### config.mk
export PLATFORM = asap7
export DESIGN_NAME = pipe_hazard_ctrl
export DESIGN_NICKNAME = d
export VERILOG_FILES = /design/src/rtl/pipe_hazard_ctrl_pkg.sv /design/src/rtl/pipe_hazard_ctrl_instr_class_dec.sv /design/src/rtl/pipe_hazard_ctrl.sv
export SDC_FILE = /design/constraint.sdc
export NUM_CORES = 1
export LEC_CHECK = 0
export BUFFER_PORTS_ARGS = -buffer_cell BUFx2_ASAP7_75t_R
export CAP_MARGIN = 20
export CORE_MARGIN = 3
export CORE_UTILIZATION = 35
export CORNER = WC
export DETAILED_ROUTE_END_ITERATION = 8
export PLACE_DENSITY_LB_ADDON = 0.1
export REMOVE_ABC_BUFFERS = 1
export SYNTH_ARGS = -nofsm -noshare
export SYNTH_HDL_FRONTEND = slang
export SYNTH_SLANG_ARGS = --single-unit
### constraint.sdc
# times in ps, capacitances in fF
create_clock -name clk -period 480 [get_ports clk]
set_input_delay 24 -clock clk [delete_from_list [all_inputs] [get_ports clk]]
set_output_delay 24 -clock clk [all_outputs]
set_load 2 [all_outputs]
### src/rtl/pipe_hazard_ctrl_pkg.sv
// Shared decode constants, instruction classes and pipeline tag helpers
// for the pipelined hazard/control unit.
package pipe_hazard_ctrl_pkg;

    localparam logic [5:0] OP_SPECIAL = 6'b000000;
    localparam logic [5:0] OP_J       = 6'b000010;
    localparam logic [5:0] OP_JAL     = 6'b000011;
    localparam logic [5:0] OP_BEQ     = 6'b000100;
    localparam logic [5:0] OP_ORI     = 6'b001101;
    localparam logic [5:0] OP_LUI     = 6'b001111;
    localparam logic [5:0] OP_LW      = 6'b100011;
    localparam logic [5:0] OP_SW      = 6'b101011;

    localparam logic [5:0] FN_JR    = 6'b001000;
    localparam logic [5:0] FN_MFHI  = 6'b010000;
    localparam logic [5:0] FN_MTHI  = 6'b010001;
    localparam logic [5:0] FN_MFLO  = 6'b010010;
    localparam logic [5:0] FN_MTLO  = 6'b010011;
    localparam logic [5:0] FN_MULT  = 6'b011000;
    localparam logic [5:0] FN_MULTU = 6'b011001;
    localparam logic [5:0] FN_DIV   = 6'b011010;
    localparam logic [5:0] FN_DIVU  = 6'b011011;
    localparam logic [5:0] FN_ADDU  = 6'b100001;
    localparam logic [5:0] FN_SUBU  = 6'b100011;
    localparam logic [5:0] FN_SLT   = 6'b101010;

    localparam logic [1:0] FWD_GRF  = 2'd0;
    localparam logic [1:0] FWD_PIPE = 2'd0;
    localparam logic [1:0] FWD_W    = 2'd1;
    localparam logic [1:0] FWD_M    = 2'd2;
    localparam logic [1:0] FWD_E    = 2'd3;

    localparam logic [1:0] TUSE_BRANCH = 2'd0;
    localparam logic [1:0] TUSE_ALU    = 2'd1;
    localparam logic [1:0] TUSE_STORE  = 2'd2;
    localparam logic [1:0] TNEW_JAL    = 2'd0;
    localparam logic [1:0] TNEW_ALU    = 2'd1;
    localparam logic [1:0] TNEW_LOAD   = 2'd2;

    typedef enum logic [3:0] {
        CLS_NOP, CLS_CALC_R, CLS_CALC_I, CLS_LOAD, CLS_STORE, CLS_BRANCH,
        CLS_JUMP, CLS_JUMP_REG, CLS_JAL, CLS_MD, CLS_MF, CLS_MT
    } instr_class_t;

    // rs/rt are carried zeroed when the instruction does not read them,
    // so an unused source can never match a destination downstream.
    typedef struct packed {
        logic [4:0] a3;
        logic [4:0] rs;
        logic [4:0] rt;
        logic [1:0] tnew;
        logic       is_md;
        logic       is_div;
        logic       is_load;
    } stage_tag_t;

    function automatic stage_tag_t age_tag(input stage_tag_t t);
        stage_tag_t r;
        r = t;
        if (t.tnew != 2'd0) r.tnew = t.tnew - 2'd1;
        return r;
    endfunction

    function automatic logic fwd_hit(input logic [4:0] r, input stage_tag_t t);
        return (r != 5'd0) && (r == t.a3) && (t.tnew == 2'd0);
    endfunction

    function automatic logic data_hazard(input logic [4:0] r, input logic [1:0] tuse,
                                         input stage_tag_t t);
        return (r != 5'd0) && (r == t.a3) && (t.tnew > tuse);
    endfunction

endpackage

### src/rtl/pipe_hazard_ctrl_instr_class_dec.sv
// Combinational D-stage decoder: instruction class, source usage with
// their Tuse, result Tnew and destination register.
import pipe_hazard_ctrl_pkg::*;

module instr_class_dec (
    input  logic [31:0]  instr,
    output instr_class_t cls,
    output logic         rs_use,
    output logic         rt_use,
    output logic [1:0]   tuse_rs,
    output logic [1:0]   tuse_rt,
    output logic [1:0]   tnew,
    output logic [4:0]   a3,
    output logic         is_md,
    output logic         is_div,
    output logic         is_load
);
    logic [5:0] op;
    logic [5:0] funct;
    logic       unused_shamt;

    assign op           = instr[31:26];
    assign funct        = instr[5:0];
    assign unused_shamt = ^instr[10:6];

    // Classify the instruction; anything outside the supported set stays a nop
    always_comb begin
        cls     = CLS_NOP;
        rs_use  = 1'b0;
        rt_use  = 1'b0;
        tuse_rs = TUSE_ALU;
        tuse_rt = TUSE_ALU;
        tnew    = 2'd0;
        a3      = 5'd0;
        is_md   = 1'b0;
        is_div  = 1'b0;
        is_load = 1'b0;
        case (op)
            OP_SPECIAL: begin
                case (funct)
                    FN_ADDU, FN_SUBU, FN_SLT: begin
                        cls    = CLS_CALC_R;
                        rs_use = 1'b1;
                        rt_use = 1'b1;
                        tnew   = TNEW_ALU;
                        a3     = instr[15:11];
                    end
                    FN_JR: begin
                        cls     = CLS_JUMP_REG;
                        rs_use  = 1'b1;
                        tuse_rs = TUSE_BRANCH;
                    end
                    FN_MULT, FN_MULTU, FN_DIV, FN_DIVU: begin
                        cls    = CLS_MD;
                        rs_use = 1'b1;
                        rt_use = 1'b1;
                        is_md  = 1'b1;
                        is_div = (funct == FN_DIV) || (funct == FN_DIVU);
                    end
                    FN_MFHI, FN_MFLO: begin
                        cls  = CLS_MF;
                        tnew = TNEW_ALU;
                        a3   = instr[15:11];
                    end
                    FN_MTHI, FN_MTLO: begin
                        cls    = CLS_MT;
                        rs_use = 1'b1;
                    end
                    default: cls = CLS_NOP;
                endcase
            end
            OP_ORI: begin
                cls    = CLS_CALC_I;
                rs_use = 1'b1;
                tnew   = TNEW_ALU;
                a3     = instr[20:16];
            end
            OP_LUI: begin
                cls  = CLS_CALC_I;
                tnew = TNEW_ALU;
                a3   = instr[20:16];
            end
            OP_LW: begin
                cls     = CLS_LOAD;
                rs_use  = 1'b1;
                tnew    = TNEW_LOAD;
                a3      = instr[20:16];
                is_load = 1'b1;
            end
            OP_SW: begin
                cls     = CLS_STORE;
                rs_use  = 1'b1;
                rt_use  = 1'b1;
                tuse_rt = TUSE_STORE;
            end
            OP_BEQ: begin
                cls     = CLS_BRANCH;
                rs_use  = 1'b1;
                rt_use  = 1'b1;
                tuse_rs = TUSE_BRANCH;
                tuse_rt = TUSE_BRANCH;
            end
            OP_J:   cls = CLS_JUMP;
            OP_JAL: begin
                cls  = CLS_JAL;
                tnew = TNEW_JAL;
                a3   = 5'd31;
            end
            default: cls = CLS_NOP;
        endcase
    end

endmodule

### src/rtl/pipe_hazard_ctrl.sv
// Pipelined hazard/control unit: per-stage destination tags, stall and
// bubble generation, forwarding selects and the mult/div busy counter.
import pipe_hazard_ctrl_pkg::*;

module pipe_hazard_ctrl #(
    parameter int MULT_LAT = 5,
    parameter int DIV_LAT  = 10,
    parameter int CNT_W    = 4
) (
    input  logic        clk,
    input  logic        reset,
    input  logic [31:0] instr_d,
    output logic        stall,
    output logic [1:0]  fwd_rs_d,
    output logic [1:0]  fwd_rt_d,
    output logic [1:0]  fwd_rs_e,
    output logic [1:0]  fwd_rt_e,
    output logic        fwd_rt_m,
    output logic [4:0]  a3_e,
    output logic [4:0]  a3_m,
    output logic [4:0]  a3_w,
    output logic        grf_we_w,
    output logic        md_start_e,
    output logic        md_busy
);
    instr_class_t     cls_d;
    logic             rs_use_d, rt_use_d;
    logic [1:0]       tuse_rs_d, tuse_rt_d, tnew_d;
    logic [4:0]       a3_d;
    logic             is_md_d, is_div_d, is_load_d;
    stage_tag_t       tag_dec, tag_e, tag_m, tag_w;
    logic [CNT_W-1:0] cnt;
    logic             data_stall, md_stall, md_class_d;
    logic             unused_tag_bits;

    instr_class_dec u_dec (
        .instr   (instr_d),
        .cls     (cls_d),
        .rs_use  (rs_use_d),
        .rt_use  (rt_use_d),
        .tuse_rs (tuse_rs_d),
        .tuse_rt (tuse_rt_d),
        .tnew    (tnew_d),
        .a3      (a3_d),
        .is_md   (is_md_d),
        .is_div  (is_div_d),
        .is_load (is_load_d)
    );

    assign unused_tag_bits = ^{tag_e.is_load, tag_m.rs, tag_m.is_md, tag_m.is_div,
                               tag_m.is_load, tag_w.rs, tag_w.rt, tag_w.is_md,
                               tag_w.is_div, tag_w.is_load};

    // Assemble the tag the D instruction would carry into E
    always_comb begin
        tag_dec         = '0;
        tag_dec.a3      = a3_d;
        tag_dec.rs      = rs_use_d ? instr_d[25:21] : 5'd0;
        tag_dec.rt      = rt_use_d ? instr_d[20:16] : 5'd0;
        tag_dec.tnew    = tnew_d;
        tag_dec.is_md   = is_md_d;
        tag_dec.is_div  = is_div_d;
        tag_dec.is_load = is_load_d;
    end

    // Advance tags down the pipe; a stalled D becomes a bubble in E
    always_ff @(posedge clk or posedge reset) begin
        if (reset) begin
            tag_e <= '0;
            tag_m <= '0;
            tag_w <= '0;
        end else begin
            tag_e <= stall ? '0 : tag_dec;
            tag_m <= age_tag(tag_e);
            tag_w <= age_tag(tag_m);
        end
    end

    // MD busy counter: load latency when an MD op sits in E, else count down
    always_ff @(posedge clk or posedge reset) begin
        if (reset) begin
            cnt <= '0;
        end else if (md_start_e) begin
            cnt <= tag_e.is_div ? CNT_W'(DIV_LAT) : CNT_W'(MULT_LAT);
        end else if (cnt != '0) begin
            cnt <= cnt - 1'b1;
        end
    end

    assign md_start_e = tag_e.is_md;
    assign md_busy    = (cnt != '0);

    // Stall when a D source is produced too late, or HI/LO is still in use
    always_comb begin
        data_stall = data_hazard(tag_dec.rs, tuse_rs_d, tag_e) ||
                     data_hazard(tag_dec.rs, tuse_rs_d, tag_m) ||
                     data_hazard(tag_dec.rt, tuse_rt_d, tag_e) ||
                     data_hazard(tag_dec.rt, tuse_rt_d, tag_m);
        md_class_d = (cls_d == CLS_MD) || (cls_d == CLS_MF) || (cls_d == CLS_MT);
        md_stall   = md_class_d && (md_busy || md_start_e);
        stall      = data_stall || md_stall;
    end

    // Forward selects, youngest producer with a ready result wins
    always_comb begin
        fwd_rs_d = FWD_GRF;
        fwd_rt_d = FWD_GRF;
        fwd_rs_e = FWD_PIPE;
        fwd_rt_e = FWD_PIPE;
        fwd_rt_m = 1'b0;
        if      (fwd_hit(tag_dec.rs, tag_e)) fwd_rs_d = FWD_E;
        else if (fwd_hit(tag_dec.rs, tag_m)) fwd_rs_d = FWD_M;
        else if (fwd_hit(tag_dec.rs, tag_w)) fwd_rs_d = FWD_W;
        if      (fwd_hit(tag_dec.rt, tag_e)) fwd_rt_d = FWD_E;
        else if (fwd_hit(tag_dec.rt, tag_m)) fwd_rt_d = FWD_M;
        else if (fwd_hit(tag_dec.rt, tag_w)) fwd_rt_d = FWD_W;
        if      (fwd_hit(tag_e.rs, tag_m))   fwd_rs_e = FWD_M;
        else if (fwd_hit(tag_e.rs, tag_w))   fwd_rs_e = FWD_W;
        if      (fwd_hit(tag_e.rt, tag_m))   fwd_rt_e = FWD_M;
        else if (fwd_hit(tag_e.rt, tag_w))   fwd_rt_e = FWD_W;
        fwd_rt_m = fwd_hit(tag_m.rt, tag_w);
    end

    assign a3_e     = tag_e.a3;
    assign a3_m     = tag_m.a3;
    assign a3_w     = tag_w.a3;
    assign grf_we_w = (tag_w.a3 != 5'd0);

endmodule

==> summary.txt, run 1 <==
Clocking
  – Total CTS buffers: 5
  – Max H-tree Level: 2
  – CTS tree: built
  – Clk Latency, worst-skew pair: 83 ps
  – Clock Pin Slew Worst Setup and Hold Paths: between 30 and 40 ps
  – Root buffer cell: BUFx4
  – CTS sink cnt: 42
  – Clock buffer depth: 2

Setup path
  – Critical path's top delay family: simple AND/OR/NAND/NOR gates
  – WP data required: 456 ps
  – Startpoint type of the worst setup path: flop
  – Slowest CP cell: DFFASRHQNx1
  – Buf/Inv on CP: 2
  – CP max FO: 5
  – Worst path max stage delay: 123 ps
  – CP arrival: 535 ps
  – Most frequent CP cell: AND3x1
  – CP Capture Type: output port
  – Cells along the critical path: XOR2x2 -> AND3x1 -> OR3x1 -> AND3x1 -> AND3x1 -> AOI21x1 -> OA211x2 -> INVx2 -> BUFx6f
  – Setup CP Type: reg2out

STA
  – Period utilization: 116%
  – Max Slew Vio Count: 0
  – Worst setup margin: -79.0 ps
  – Setup_tns: -1260 ps
  – Slew margin rel.: 46.0%
  – Final Skew: 5.94 ps
  – Endpoints failing setup: 26
  – Fin crit period: 559 ps
  – Worst hold slack: 4.04 ps
  – Final Hold Fails: 0
  – Fmax: around 1.8 GHz
  – Worst Tran Pin Value: 173 ps
  – RSZ-0062 raised after global routing: yes

Logic synthesis
  – Adder-cell share of the synthesized area: 0%
  – Area leader, netlist: DFFASRHQNx1
  – Complex-gate fraction of the synthesized area: 13.4%
  – Synth cell types: 36
  – Yosys top cell area share: 34.6%
  – Ys Warns: 1
  – Synth Flop Type: DFFASRHQNx1
  – Simple-gate share of the synthesized area: 27.4%
  – Async set-reset flop share out of synthesis: 100%
  – XOR/XNOR share of the synthesized area: a little over an eighth
  – Post-Syn Area: 46.0 um^2
  – Largest family of logic cells by synthesized area: simple AND/OR/NAND/NOR gates
  – Post-synth top cells: INVx1, DFFASRHQNx1, AND3x1, BUFx2, XNOR2x2
  – Seq cells post-synth: 42
  – Seq/Total Area, Yosys: 34.6%
  – Mapped Cells: 350
  – Mean post-synth cell area: 0.131 um^2
  – Synth area leaders: DFFASRHQNx1, XNOR2x2, XOR2x2
  – Most frequent cell after synthesis: INVx1

Global route
  – Via count of the first global-routing pass: 3,516
  – Grt total ovfl: 0
  – Largest net degree at the start of global routing: 27
  – Overall routing resource usage: 4.78%
  – Global-route wire length before repair: 1.84 mm

Pwr
  – Max VDD drop: 1.34 mV
  – Total power: 0.157 mW
  – Power Dens Cells: about 2600 nW/um^2
  – Cell leakage power: 772 nW

Die
  – Num ports: 62
  – Initial Utilization: a little over a third
  – Die Y: 17.5 um
  – FP Rows: between 40 and 50
  – Core ar.: 126 um^2
  – Die area: 305 um^2
  – Die X: 17.5 um

Cells and area
  – Reg area: approximately 16 um^2
  – Multi-input logic area: between 20 and 30 um^2
  – Antenna cell count: 0
  – Post-layout util: 47.6%
  – Fraction of layout cells with a size suffix above 1: between 40% and 50%
  – Fillers: 722
  – Nets: 540
  – Area Overhead vs Synth: 30.5%

Route
  – DR vias/cell: around 6.3
  – Number of remaining DRC errors: 0
  – M4 WL post-DR: 140 um
  – Post-detailed-route count of antenna-violating nets: 0
  – Starting DRC count in detailed routing: 108
  – Vias: ~3,700
  – Drt pass-1 iters: 4
  – Routed wire per std cell: between 2 and 2.5 um
  – WL M2: 427 um
  – WL M3: 610 um
  – Final wirelength: 1.21 mm

Outcome
  – Failing checks: setup timing
  – Status: finished, violations left

Min path
  – Min-Delay Path Class: in2reg

Run
  – Max-Cap Viols: 0

Place
  – Detailed Place HPWL: 1.03 mm
  – IO Port Bufs: 56
  – GPL Wtd Cong: 0.552
  – Dpl ws: -85.6 ps
[power by group]
| group | switching [mW] | internal (mW) |
|---|---|---|
| clock | 0.0276 | 0.0179 |
| combinational | 0.0252 | 0.0304 |
| sequential | 0.00293 | 0.0518 |
| total | 0.0557 | 0.100 |
[logic make-up after synthesis]
kind of cell	count (synthesis)
flops	42
xor+xnor	39
buf+inv	86
other cells	1
simple gates	128
compound gates	54
[worst register-to-register path, delay by kind of cell, from the launching register on]
kind,cells,stage delay [ps]
xor+xnor,1,56
buf+inv,4,115
flops,1,122
compound gates,4,147
simple gates,2,66
[metal layers]
layer  vias up  GRT usage, %
M7           -             0
M1        1462             -
M6           0             0
M5           6          1.16
M4          38          2.62
M3         173          10.1
M2        2008          9.26
[state kept, by name, indices dropped and copies added (netlist names)]
| name | cells |
|---|---|
| a3_w | 5 |
| a3_m | 5 |
| cnt | 4 |
| tag_m | 7 |
| tag_w | 2 |
| tag_e | 13 |
| a3_e | 5 |
| md_start_e | 1 |
[final timing paths]
check / startpoint / end / slack, ps / cells after the start
min: instr_d[21] / tag_e[10] / 4 / 3
max reg2reg: a3_m[3] / tag_e[12] / -54 / 11
min in group asynchronous: reset / a3_m[1] / 23 / 4
max: a3_m[4] / stall / -79 / 9
min reg2reg: a3_e[2] / a3_m[2] / 93 / 1
max in group asynchronous: reset / tag_e[3] / 327 / 5
[cell usage in the layout (no fill, tap or decap), drive strengths merged, types with 15 or more instances in the layout]
master and count:
AND2 22, AND3 34, AND4 16, AO21 15, BUF 145, DFFASRHQN 42, INV 57, TIEHI 42
XNOR2 22, XOR2 17
[layout make-up]
class                      count  share of cell area (%)
tap                           82                    3.98
sequential                    42                    26.5
timing repair buffer         139                    18.8
clock inverter                 2                   0.267
multi-input combinational    221                    42.3
inverter                      55                    4.11
clock buffer                   6                   0.972
tie                           42                    3.06
[metrics by stage]
stage / std cells / instance area, um^2
final: 589 / 60.0
after global routing: 589 / 60.0
after CTS: 586 / 58.9
after detailed placement: 556 / 56.1
after global placement: 556 / 56.1
after floorplan: 360 / 45.2
[repair_timing]
| item | CTS | global route |
|---|---|---|
| gates resized for setup | 17 | 19 |
| endpoints found under the hold margin | 35 | 1 |
| setup endpoints to repair | 23 | 27 |
| setup buffers | 9 | 2 |
| hold buffers | 13 | 1 |
| pin swaps | 20 | 12 |
Power figures use the tool's default switching activity.
==> inputs of run 2 (changes only) <==
Settings changed: TNS_END_PERCENT set to 5.
==> run 2 against run 1 <==
Against the previous run: the run still ends with setup timing unresolved; power fell by 0.95%; sequential cell count unchanged; non-clock buffer count decreased by 8; cell count shrank 1.4%; sequential share of layout area rose by 0.79 points; die area unchanged; largest power group is now sequential cells.
==> summary.txt, run 2 (synthesis results as in run 1) <==
Die
  – Die X: 17.5 um
  – Core ar.: 126 um^2
  – Die area: 305 um^2
  – FP Rows: 41
  – Die Y: 17.5 um
  – Initial Utilization: 36.5%
  – Num ports: 62

Run
  – Max-Cap Viols: 0

Min path
  – Hold depth: 3
  – Min-Delay Path Class: in2reg
  – Min-delay src: instr_d[21]
  – Endpoint, Worst Hold: tag_e[10]

Cells and area
  – Reg area: 15.9 um^2
  – Area Overhead vs Synth: 26.7%
  – Nets: 532
  – Post-layout util: 46.2%
  – Top reg by flops: tag_e
  – Largest regs: tag_e (13), tag_m (7)
  – Antenna cell count: 0
  – Commonest non-fill, non-tap cells in the layout: BUFx2, INVx1, DFFASRHQNx1, TIEHIx1, AND3x1
  – Multi-input logic area: between 20 and 30 um^2
  – Commonest non-fill, non-tap cell in the layout: BUFx2
  – Fillers: between 700 and 800
  – Largest register FFs: 13
  – Fraction of layout cells with a size suffix above 1: 45.3%

Clocking
  – Max H-tree Level: 2
  – Clk Latency, worst-skew pair: 83 ps
  – CTS tree: built
  – Clock Pin Slew Worst Setup and Hold Paths: 36 ps
  – Total CTS buffers: 5
  – Clock buffer depth: 2
  – CTS sink cnt: 42
  – Root buffer cell: BUFx4

STA
  – Endpoints failing setup: 26
  – Max Slew Vio Count: 0
  – Setup_tns: -963 ps
  – Period utilization: 116%
  – Worst setup margin: -78.5 ps
  – Fmax: 1.79 GHz
  – Final Skew: between 5 and 6 ps
  – Worst Tran Pin Value: 173 ps
  – Final Hold Fails: 0
  – Fin crit period: between 500 and 600 ps
  – Slew margin rel.: around 46%
  – RSZ-0062 raised after global routing: yes

Route
  – Number of remaining DRC errors: 0
  – Starting DRC count in detailed routing: about 120
  – Post-detailed-route count of antenna-violating nets: 0
  – Routed wire per std cell: between 2 and 2.5 um
  – DR vias/cell: between 6 and 7
  – Vias: approximately 3,600
  – Final wirelength: 1.20 mm
  – Drt pass-1 iters: 3

Setup path
  – Buf/Inv on CP: 3
  – CP max FO: 6
  – CP Capture Type: output port
  – Reg2reg end: a3_e[2]
  – Most frequent CP cell: BUFx2
  – Crit path depth: 12
  – Slowest CP cell: OR4x1
  – CP arrival: 535 ps
  – Setup CP Type: in2out
  – WP data required: 456 ps
  – R2R cell count: 10
  – R2R setup slack: -44 ps
  – Worst r2r src: a3_m[4]
  – Startpoint type of the worst setup path: primary input
  – Cells along the critical path: BUFx2 -> BUFx2 -> NOR2x1 -> AND4x1 -> OA21x2 -> AO21x2 -> AND2x2 -> XNOR2x2 -> OR4x1 -> OR4x1 -> NAND2x1 -> BUFx2
  – Critical path's top delay family: simple AND/OR/NAND/NOR gates
  – Worst path max stage delay: 72 ps

Global route
  – Global-route wire length before repair: around 1.8 mm
  – Largest net degree at the start of global routing: 27
  – Via count of the first global-routing pass: 3,502
  – Grt total ovfl: 0
  – Overall routing resource usage: 4.77%

Place
  – Dpl ws: -85.6 ps
  – Detailed Place HPWL: 1.03 mm
  – GPL Wtd Cong: 0.552
  – IO Port Bufs: 56

Outcome
  – Failing checks: setup timing
  – Status: finished, violations left

Pwr
  – Power Dens Cells: 2660 nW/um^2
  – Max VDD drop: 1.33 mV
  – Cell leakage power: 720 nW
==> run 2: cell types whose count changed in the layout (fill, tap and decap cells not counted), sizes merged <==
cell | previous run | this run
BUF | 145 | 137
==> run 2: per-stage QoR <==
step	total power, mW	hold WS, ps	std cells	area [um^2]
after floorplan	0.0926	24.6	360	45.2
after global placement	0.110	68.8	556	56.1
after detailed placement	0.110	67.9	556	56.1
after CTS	0.157	0.985	580	58.2
after global routing	0.162	1.31	581	58.3
final	0.155	3.66	581	58.3
==> run 2: area by class of cell <==
cell class / instances / area share (%)
timing repair buffer: 131 / 16.9
clock buffer: 6 / 1.00
sequential: 42 / 27.3
tie: 42 / 3.15
inverter: 55 / 4.25
clock inverter: 2 / 0.275
tap: 82 / 4.10
multi-input combinational: 221 / 43.0
==> run 2: worst max path at each step <==
stage / end / slack, ps / startpoint
after floorplan: a3_e[0] / -61 / instr_d[30]
after global placement: fwd_rt_d[0] / -80 / instr_d[31]
after detailed placement: a3_e[2] / -86 / instr_d[31]
after CTS: stall / -83 / a3_m[4]
after global routing: stall / -96 / a3_m[4]
final: fwd_rt_d[0] / -79 / instr_d[31]
==> run 2: worst register-to-register path, stage by stage, from the launching register on <==
cell         delay [ps]
DFFASRHQNx1         122
XOR2x2               63
AND3x1               36
OR3x1                24
AND3x1               41
AND3x1               42
AOI21x1              18
OA211x2              62
BUFx2                42
BUFx2                41
AND2x4               32
==> run 2: power by group <==
part / internal [mW] / total, mW / switching (mW)
combinational: 0.0294 / 0.0549 / 0.0249
sequential: 0.0518 / 0.0549 / 0.00295
clock: 0.0179 / 0.0454 / 0.0275
==> run 2: repair_timing <==
action,in CTS,in global routing
hold endpoints to repair,35,1
pin swaps,8,1
resized for setup,9,0
setup buffers,3,0
endpoints found under the setup margin,23,27
hold buffers,13,1
==> run 2: per-layer routing <==
metal	GRT usage [%]	vias to the layer above	share of wire, %	wire length [um]
M1	-	1447	-	-
M2	9.30	1964	35	426
M3	10.0	190	50	595
M4	2.62	40	12	140
M5	1.20	4	3.1	37
M6	0	0	0	0
M7	0	-	0	0
==> inputs of run 3 (changes only) <==
Settings changed: CAP_MARGIN 20 to 10, SKIP_CTS_REPAIR_TIMING set to 1.
==> run 3 against run 2 <==
Against the previous run: the flow still finishes with violations (setup timing); power rose by 0.16%; combinational power about the same; maximum frequency shrank 2.6%; global-route usage decreased by 0.058 points; via count down 0.41%; largest power group is now combinational logic.
==> summary.txt, run 3 (synthesis results as in run 1) <==
Pwr
  – Power Dens Cells: 2660 nW/um^2
  – Flop pwr share: 35.3%
  – Cell leakage power: 720 nW
  – Max VDD drop: between 1 and 1.5 mV
  – Comb power frac: 35.4%
  – Switch share: 35.7%
  – Clock network fraction of total power: 29.3%
  – Int Pwr: 0.0992 mW
  – Psw: roughly 0.055 mW

Place
  – Detailed Place HPWL: 1.03 mm
  – GPL Wtd Cong: 0.552
  – IO Port Bufs: 56

Cells and area
  – Largest regs: tag_e (13), tag_m (7)
  – Area Overhead vs Synth: 27.0%
  – Largest register FFs: 13
  – Commonest non-fill, non-tap cell in the layout: BUFx2
  – Post-layout util: 46.3%
  – Nets: 531
  – Commonest non-fill, non-tap cells in the layout: BUFx2, INVx1, DFFASRHQNx1, TIEHIx1, AND3x1
  – Top reg by flops: tag_e
  – Fraction of layout cells with a size suffix above 1: 45.2%
  – Antenna cell count: 0

STA
  – Max Slew Vio Count: 0
  – Worst hold slack: around 1.4 ps
  – Worst setup margin: -93.6 ps
  – Fmax: roughly 1.7 GHz
  – Final Hold Fails: 0
  – Fin crit period: around 570 ps
  – RSZ-0062 raised after global routing: yes
  – Worst Tran Pin Value: 170 ps
  – Endpoints failing setup: 22
  – Period utilization: 120%
  – Slew margin rel.: 46.8%
  – Final Skew: around 6.4 ps

Clocking
  – CTS tree: built
  – Clock buffer depth: 2
  – Root buffer cell: BUFx4
  – Max H-tree Level: 2
  – Clk Latency, worst-skew pair: 83 ps
  – Clock Pin Slew Worst Setup and Hold Paths: 39 ps
  – CTS sink cnt: 42
  – Total CTS buffers: 5

Setup path
  – CP Capture Type: output port
  – Slowest CP cell: DFFASRHQNx1
  – R2R cell count: 10
  – R2R setup slack: -44 ps
  – CP max FO: 5
  – Most frequent CP cell: AND3x1
  – Worst r2r src: a3_m[4]
  – Reg2reg end: tag_e[12]
  – Critical path origin: a3_m[4]
  – CP endpoint: stall
  – Cells along the critical path: XOR2x2 -> AND3x1 -> OR3x1 -> AND3x1 -> AND3x1 -> AOI21x1 -> OA211x2 -> INVx2 -> BUFx2
  – Setup CP Type: reg2out
  – CP arrival: 550 ps
  – WP data required: roughly 460 ps
  – Worst path max stage delay: 120 ps
  – Startpoint type of the worst setup path: flop

Min path
  – Min-Delay Path Class: in2reg

Route
  – Starting DRC count in detailed routing: 101
  – Number of remaining DRC errors: 0
  – Routed wire per std cell: 2.08 um
  – Final wirelength: 1.20 mm
  – DR vias/cell: 6.26
  – Drt pass-1 iters: 4
  – Post-detailed-route count of antenna-violating nets: 0
  – Vias: ~3,600

Outcome
  – Status: finished, violations left
  – Failing checks: setup timing

Die
  – Die Y: 17.5 um
  – Num ports: 62
  – Die X: 17.5 um
  – FP Rows: 41
  – Core ar.: 126 um^2
  – Die area: about 300 um^2
  – Initial Utilization: 36.5%

Global route
  – Global-route wire length before repair: between 1.5 and 2 mm
  – Overall routing resource usage: 4.71%
  – Largest net degree at the start of global routing: 27
  – Via count of the first global-routing pass: 3,393
  – Grt total ovfl: 0

Run
  – Max-Cap Viols: 0
run 3: cell count changes in the layout (fill, tap and decap cells not counted):
| cell | previous run | this run |
|---|---|---|
| AND5x1 | 12 | 11 |
| AND5x2 | 0 | 1 |
| BUFx2 | 121 | 115 |
| BUFx3 | 8 | 14 |
| BUFx6f | 2 | 1 |
| INVx1 | 50 | 51 |
| INVx2 | 5 | 4 |
run 3: area by class of cell:
type                       instances  area, um^2
fill                             723        67.8
inverter                          55        2.46
tap                               82        2.39
timing repair buffer             130        9.80
tie                               42        1.84
clock inverter                     2       0.160
sequential                        42        15.9
multi-input combinational        221        25.2
clock buffer                       6       0.583
run 3: power by group through the flow:
stage / clock network (mW) / registers, mW / logic [mW]
floorplan: 0 / 0.0561 / 0.0365
global placement: 0 / 0.0563 / 0.0535
detailed placement: 0 / 0.0564 / 0.0536
CTS: 0.0465 / 0.0549 / 0.0538
global route: 0.0485 / 0.0550 / 0.0585
finish: 0.0456 / 0.0548 / 0.0550
run 3: per-stage QoR:
stage                     std cells  worst slack, ps  total power [mW]  setup TNS, ps  cell area, um^2
after floorplan                 360            -61.0            0.0926           -987             45.2
after global placement          556            -79.7             0.110          -1608             56.1
after detailed placement        556            -85.6             0.110          -1694             56.1
after CTS                       564             -108             0.155           -731             56.8
after global routing            580             -112             0.162          -1233             58.4
final                           580            -93.6             0.155           -842             58.4
run 3: critical path, delay by kind of cell (launching register included):
kind	cells	cell delay, ps
AND/OR/NAND/NOR	4	144
XOR/XNOR	1	62
flip-flops	1	120
buffers and inverters	2	51
AO/OA/AOI/OAI	2	90
run 3: worst min-delay path by stage:
stage	start	endpoint	slack, ps	depth (start not counted)
after global placement	instr_d[18]	tag_e[7]	69	2
final	instr_d[14]	a3_e[3]	1	3
after floorplan	instr_d[21]	tag_e[10]	25	1
after detailed placement	instr_d[18]	tag_e[7]	68	2
after global routing	instr_d[14]	a3_e[3]	-0.01	3
after CTS	instr_d[18]	tag_e[7]	-29	2
run 3: layer usage:
metal / vias up / wire, um / GRT usage (%)
M7: - / 0 / 0
M6: 0 / 0 / 0
M5: 4 / 44 / 1.40
M4: 38 / 137 / 2.78
M3: 182 / 588 / 9.71
M2: 1961 / 433 / 9.07
M1: 1445 / - / -
